### src/rtl/countdown_timer.sv
// countdown_timer
//   Loadable down-counter with IDLE / RUN / DONE control. While running, each
//   tick strobe decrements the count. In one-shot mode the final decrement
//   ends in DONE. In periodic mode the final decrement reloads the count and
//   the counter keeps running. Every terminal decrement emits a one-cycle
//   tc pulse.
//
// Ports
//   clk       rising-edge clock
//   reset     synchronous, active-high reset
//   load      capture load_val into the reload register and count; go IDLE
//   load_val  reload / start value (WIDTH bits)
//   start     begin a countdown from the reload value (IDLE or DONE only)
//   stop      abort a running countdown; count holds its value
//   tick      decrement strobe, effective only in RUN
//   mode      0 = one-shot, 1 = periodic; latched when start is accepted
//   count     current counter value (registered)
//   busy      high while in RUN (registered)
//   done      high while in DONE (registered)
//   tc        terminal-count pulse, one cycle (registered)
module countdown_timer #(
    parameter int unsigned WIDTH = 8
) (
    input  logic             clk,
    input  logic             reset,
    input  logic             load,
    input  logic [WIDTH-1:0] load_val,
    input  logic             start,
    input  logic             stop,
    input  logic             tick,
    input  logic             mode,
    output logic [WIDTH-1:0] count,
    output logic             busy,
    output logic             done,
    output logic             tc
);

    typedef enum logic [1:0] {
        IDLE,
        RUN,
        DONE
    } state_t;

    state_t           state;
    logic [WIDTH-1:0] reload_reg;
    logic             mode_q;

    localparam logic [WIDTH-1:0] ONE = WIDTH'(1);

    // Input priority: reset > load > stop > start > tick.
    // busy/done are written alongside every state change, so they always
    // mirror the registered state without any extra decode delay.
    always_ff @(posedge clk) begin
        if (reset) begin
            state      <= IDLE;
            count      <= '0;
            reload_reg <= '0;
            mode_q     <= 1'b0;
            busy       <= 1'b0;
            done       <= 1'b0;
            tc         <= 1'b0;
        end else begin
            // tc is high only in the cycle after a terminal decrement.
            tc <= 1'b0;

            if (load) begin
                reload_reg <= load_val;
                count      <= load_val;
                state      <= IDLE;
                busy       <= 1'b0;
                done       <= 1'b0;
            end else if (stop && (state == RUN)) begin
                // Stop also wins over a coincident final tick: no tc.
                state <= IDLE;
                busy  <= 1'b0;
            end else if (start && (state != RUN) && (reload_reg != '0)) begin
                count  <= reload_reg;
                mode_q <= mode;
                state  <= RUN;
                busy   <= 1'b1;
                done   <= 1'b0;
            end else if ((state == RUN) && tick) begin
                if (count == ONE) begin
                    tc <= 1'b1;
                    if (mode_q) begin
                        count <= reload_reg;
                    end else begin
                        count <= '0;
                        state <= DONE;
                        busy  <= 1'b0;
                        done  <= 1'b1;
                    end
                end else if (count != '0) begin
                    count <= count - ONE;
                end
            end
        end
    end

endmodule

### config.mk
export PLATFORM = asap7
export DESIGN_NAME = countdown_timer
export DESIGN_NICKNAME = d
export VERILOG_FILES = /design/src/rtl/countdown_timer.sv
export SDC_FILE = /design/constraint.sdc
export NUM_CORES = 1
export LEC_CHECK = 0
export ABC_AREA = 1
export CORE_ASPECT_RATIO = 1.75
export CORE_MARGIN = 1.5
export CORE_UTILIZATION = 56
export CORNER = WC
export CTS_CLUSTER_DIAMETER = 15
export DETAILED_ROUTE_END_ITERATION = 6
export DONT_BUFFER_PORTS = 1
export GPL_TIMING_DRIVEN = 0
export PLACE_DENSITY = 0.84
export SLEW_MARGIN = 10
export SYNTH_ARGS = -nofsm -noshare
export SYNTH_HDL_FRONTEND = slang
export SYNTH_SLANG_ARGS = --single-unit
### constraint.sdc
# times in ps, capacitances in fF
create_clock -name clk -period 310 [get_ports clk]
set_input_delay 15.5 -clock clk [delete_from_list [all_inputs] [get_ports clk]]
set_output_delay 15.5 -clock clk [all_outputs]
set_load 1 [all_outputs]
==> flow_results.org <==
** Outcome
- The flow ran to the end, but the final reports show violations.
- Failing checks :: hold timing, setup timing

** Detailed routing
- Summed over all layers, the routed wires come to about 520 um.
- Via Count :: between 1500 and 2000
- The detailed router finished its first iteration with 14 violations.
- The count of nets left with antenna violations once routing finished came out at 0.
- The first detailed-routing pass took 4 iterations.
- Average via count per standard cell :: 5.84
- For this run, design rule violations remaining after detail routing come to 0.
- Dividing the detail-routed wire length by the instance count gives approximately 1.7 um.

** Timing
- Setup total negative slack on the finished layout was measured at -322 ps.
- Count of final hold-check violations :: 1
- RSZ-0062 raised after global routing :: true
- Derived from the worst setup path, the maximum achievable clock frequency is between 2000 and 3000 MHz.
- Remaining max-slew budget at the tightest pin :: 0.576
- Setup clock skew after layout :: ~8.5 ps
- Across all hold checks on the routed design, the worst slack comes to -2.70 ps.
- Across all setup checks in the final design, the least slack found is -45.0 ps.
- The number of slew-limit violations in the final report was 0.
- Of the available clock period, the critical path in the final layout requires 1.15.
- Slew at the pin with the worst max-slew slack :: approximately 140 ps
- Counting I/O delays and the setup requirement, the final critical path takes 355 ps.
- Setup violations remaining at the end of the flow were counted as 11.

** Die
- The floorplan step set the die width to between 7 and 8 um.
- Overall die area :: between 80 and 90 sq um
- From bottom edge to top edge, the die measures 11.3 um.
- FP Rows :: 30
- The core region is 38.1 sq um.
- 26 I/O pins were placed.
- The initial utilization of the core area, before any placement, comes to 0.580.

** CTS
- CTS built an H-tree with a depth of 1.
- TritonCTS Buffers :: 3
- Clock tree synthesis selected as its root buffer the cell BUFx2.
- Clock insertion delay at the later pin of the skew report :: 73 ps
- Clock input transition at the sequential cells of the worst setup and hold paths :: approximately 64 ps
- Total number of clock tree sinks :: 21
- No sink is reached through more buffers than the 2 on the longest clock path.
- CTS tree :: built

** Global routing
- The first global-routing pass estimated between 800 and 900 um of wire.
- Overflow left after global routing :: 0
- The number of global-route vias before repair was ~1700.
- Entering global routing, the biggest net connects 13 pins.
- For this run, the total global-route usage over all layers was measured as 0.0721.

** Worst setup path
- CP Data Required Time :: between 300 and 400 ps
- In this design, the stage delay of the slowest critical-path cell is 119 ps.
- In this run the worst path has a maximum fanout of 3.
- Crit end category :: flip-flop
- The worst setup path is launched from a flip-flop.
- Cell with the largest stage delay on the worst path :: DFFHQNx1
- Critical Path AT :: slightly above 400 ps
- The setup check on the worst reg-to-reg path leaves a slack of -45 ps.
- Path type of the worst setup path :: reg -> reg
- Sequence of cells on the critical path :: NAND2x2, NOR2x2, BUFx6f, XOR2x2, AND2x2, NOR2x1, AOI21x1

** Yosys
- Synthesis produced a netlist with a net count of around 200.
- Synthesis produced a netlist whose cell count is ~190.
- After synthesis the netlist holds a flip-flop and latch count of 21.
- For this run, the register share of the synthesized area comes to 0.277.
- The mapped netlist covers ~22 sq um.
- Syn. warnings :: 1
- Library cells used by synthesis :: 26
- Avg Cell Area, Syn :: roughly 0.12 sq um

** Place
- Counting tap cells, the placed design contains a total of between 200 and 250 instances.
- PortBufs :: 0
- Placement Setup Slack :: -87.5 ps
- At the end of routability-driven placement, the weighted congestion stood at ~0.52.
- Once detailed placement completed, the half-perimeter wirelength came to approximately 360 um.

** Hold path
- The worst hold path belongs to the class in -> reg.

** Finish
- The count of cells in the finished layout, fillers not included, comes to about 300.
- Fill count :: roughly 170
- The net count of the finished layout is between 200 and 300.
- Of the cells placed in the final design, the portion with a size suffix greater than 1 is 0.427.
- 0 antenna diodes ended up in the layout.
- Fraction of the core area covered by cells at the end of the flow :: 0.759
- Relative to the synthesized area, the layout overhead comes to 30.8%.

** Run
- Across the run, the number of max-cap violations was 0.

** Power and ir drop
- Summed over all cells, the static leakage comes to between 300 and 400 nW.
- The worst-case IR drop observed on VDD is 2990 uV.
- Total power divided by cell area :: 6760 mW/mm^2
## synthesized netlist by cell type
master	count	area share
AOI21x1	28	0.15
BUFx2	4	0.013
OAI21x1	12	0.063
AND3x1	3	0.012
AOI211x1	1	0.0079
BUFx3	1	0.0040
OA21x2	1	0.0046
OAI22x1	1	0.0066
OR2x2	2	0.0079
NOR2x1	18	0.071
OR3x1	1	0.0040
BUFx6f	1	0.0066
XOR2x2	3	0.022
AO22x1	6	0.036
INVx2	2	0.0053
AND2x2	17	0.067
DFFHQNx1	21	0.28
NAND2x1	22	0.087
AND2x4	1	0.0066
INVx3	1	0.0033
NAND2x2	6	0.040
NAND3x1	4	0.029
AND4x2	1	0.0053
AO21x1	3	0.012
INVx1	24	0.048
NOR2x2	2	0.013
## layout make-up
type / instances / area [sq um] / share of cell area
sequential: 21 / 6.12 / 0.212
clock buffer: 4 / 0.423 / 0.0146
timing repair buffer: 51 / 3.99 / 0.138
buffer: 6 / 0.583 / 0.0202
multi-input combinational: 132 / 14.8 / 0.511
inverter: 27 / 1.25 / 0.0434
tap: 60 / 1.75 / 0.0606
## metal layers
| metal | share of wire | vias to the layer above | global-route usage | routed length (um) |
|---|---|---|---|---|
| M5 | 0.029 | 0 | 0.0148 | 15 |
| M1 | - | 702 | - | - |
| M4 | 0.085 | 12 | 0.0181 | 44 |
| M6 | 0 | 0 | 0 | 0 |
| M3 | 0.58 | 102 | 0.180 | 300 |
| M2 | 0.30 | 943 | 0.128 | 154 |
| M7 | 0 | - | 0 | 0 |
## metrics by stage
stage	area, sq um	power [W]
final	28.9	0.000195
after global routing	28.9	0.000200
after CTS	28.4	0.000191
after detailed placement	24.0	0.000139
after global placement	24.0	0.000138
after floorplan	22.2	0.000133
## logic make-up (layout without fill, tap and decap cells)
group	count (synthesis)	in the layout	share of synthesized area
and+or+nand+nor	77	77	0.343
buffers and inverters	33	88	0.0799
xor gates and xnor gates	3	3	0.0218
AOI/OAI and AO/OA	52	52	0.278
DFF	21	21	0.277
## final timing paths
kind                         startpoint                     to  cells past startpoint
hold / removal                     stop  state[0]$_SDFFE_PP0P_                      4
hold reg to reg       done$_SDFFE_PP0P_      done$_SDFFE_PP0P_                      1
setup reg to reg  count[0]$_SDFFE_PP0P_  count[4]$_SDFFE_PP0P_                      7
setup / recovery  count[0]$_SDFFE_PP0P_  count[4]$_SDFFE_PP0P_                      7
## timing repair
action,4_1_cts,5_1_grt
hold buffers,22,0
hold endpoints to repair,21,0
gates resized for setup,8,5
endpoints found under the setup margin,13,13
setup buffers,24,4
pin swaps,16,13
cloned,0,1
## power by group
| part | internal [W] | switching (W) | leakage, nW |
|---|---|---|---|
| combinational | 0.0000376 | 0.0000445 | 251 |
| clock | 0.0000184 | 0.0000207 | 7.07 |
| sequential | 0.0000687 | 0.00000497 | 57.4 |
## layout by cell type (no fill, tap or decap)
cell type,n
NAND2x2,8
NAND3x1,2
INVx1,23
AND2x2,15
NOR2x1,17
OR3x1,1
AOI211x1,1
AOI21x1,28
AND2x4,3
AO21x1,3
NOR2x2,3
AO22x1,6
DFFHQNx1,21
AND4x2,1
OR2x2,2
XOR2x2,3
BUFx10,1
NAND2x1,20
NAND3x2,2
BUFx6f,5
BUFx2,51
OA21x2,1
AND3x1,3
OAI22x1,1
INVx2,3
OAI21x1,12
BUFx3,4
INVx3,1
## critical path: cells and delay by family, from the launching register on
kind                   cells  cell delay (ps)
flip-flops                 1              119
AND/OR/NAND/NOR            4              110
AO/OA/AOI/OAI              1               21
XOR/XNOR                   1               47
buffers and inverters      1               33
Power figures use the tool's default switching activity.
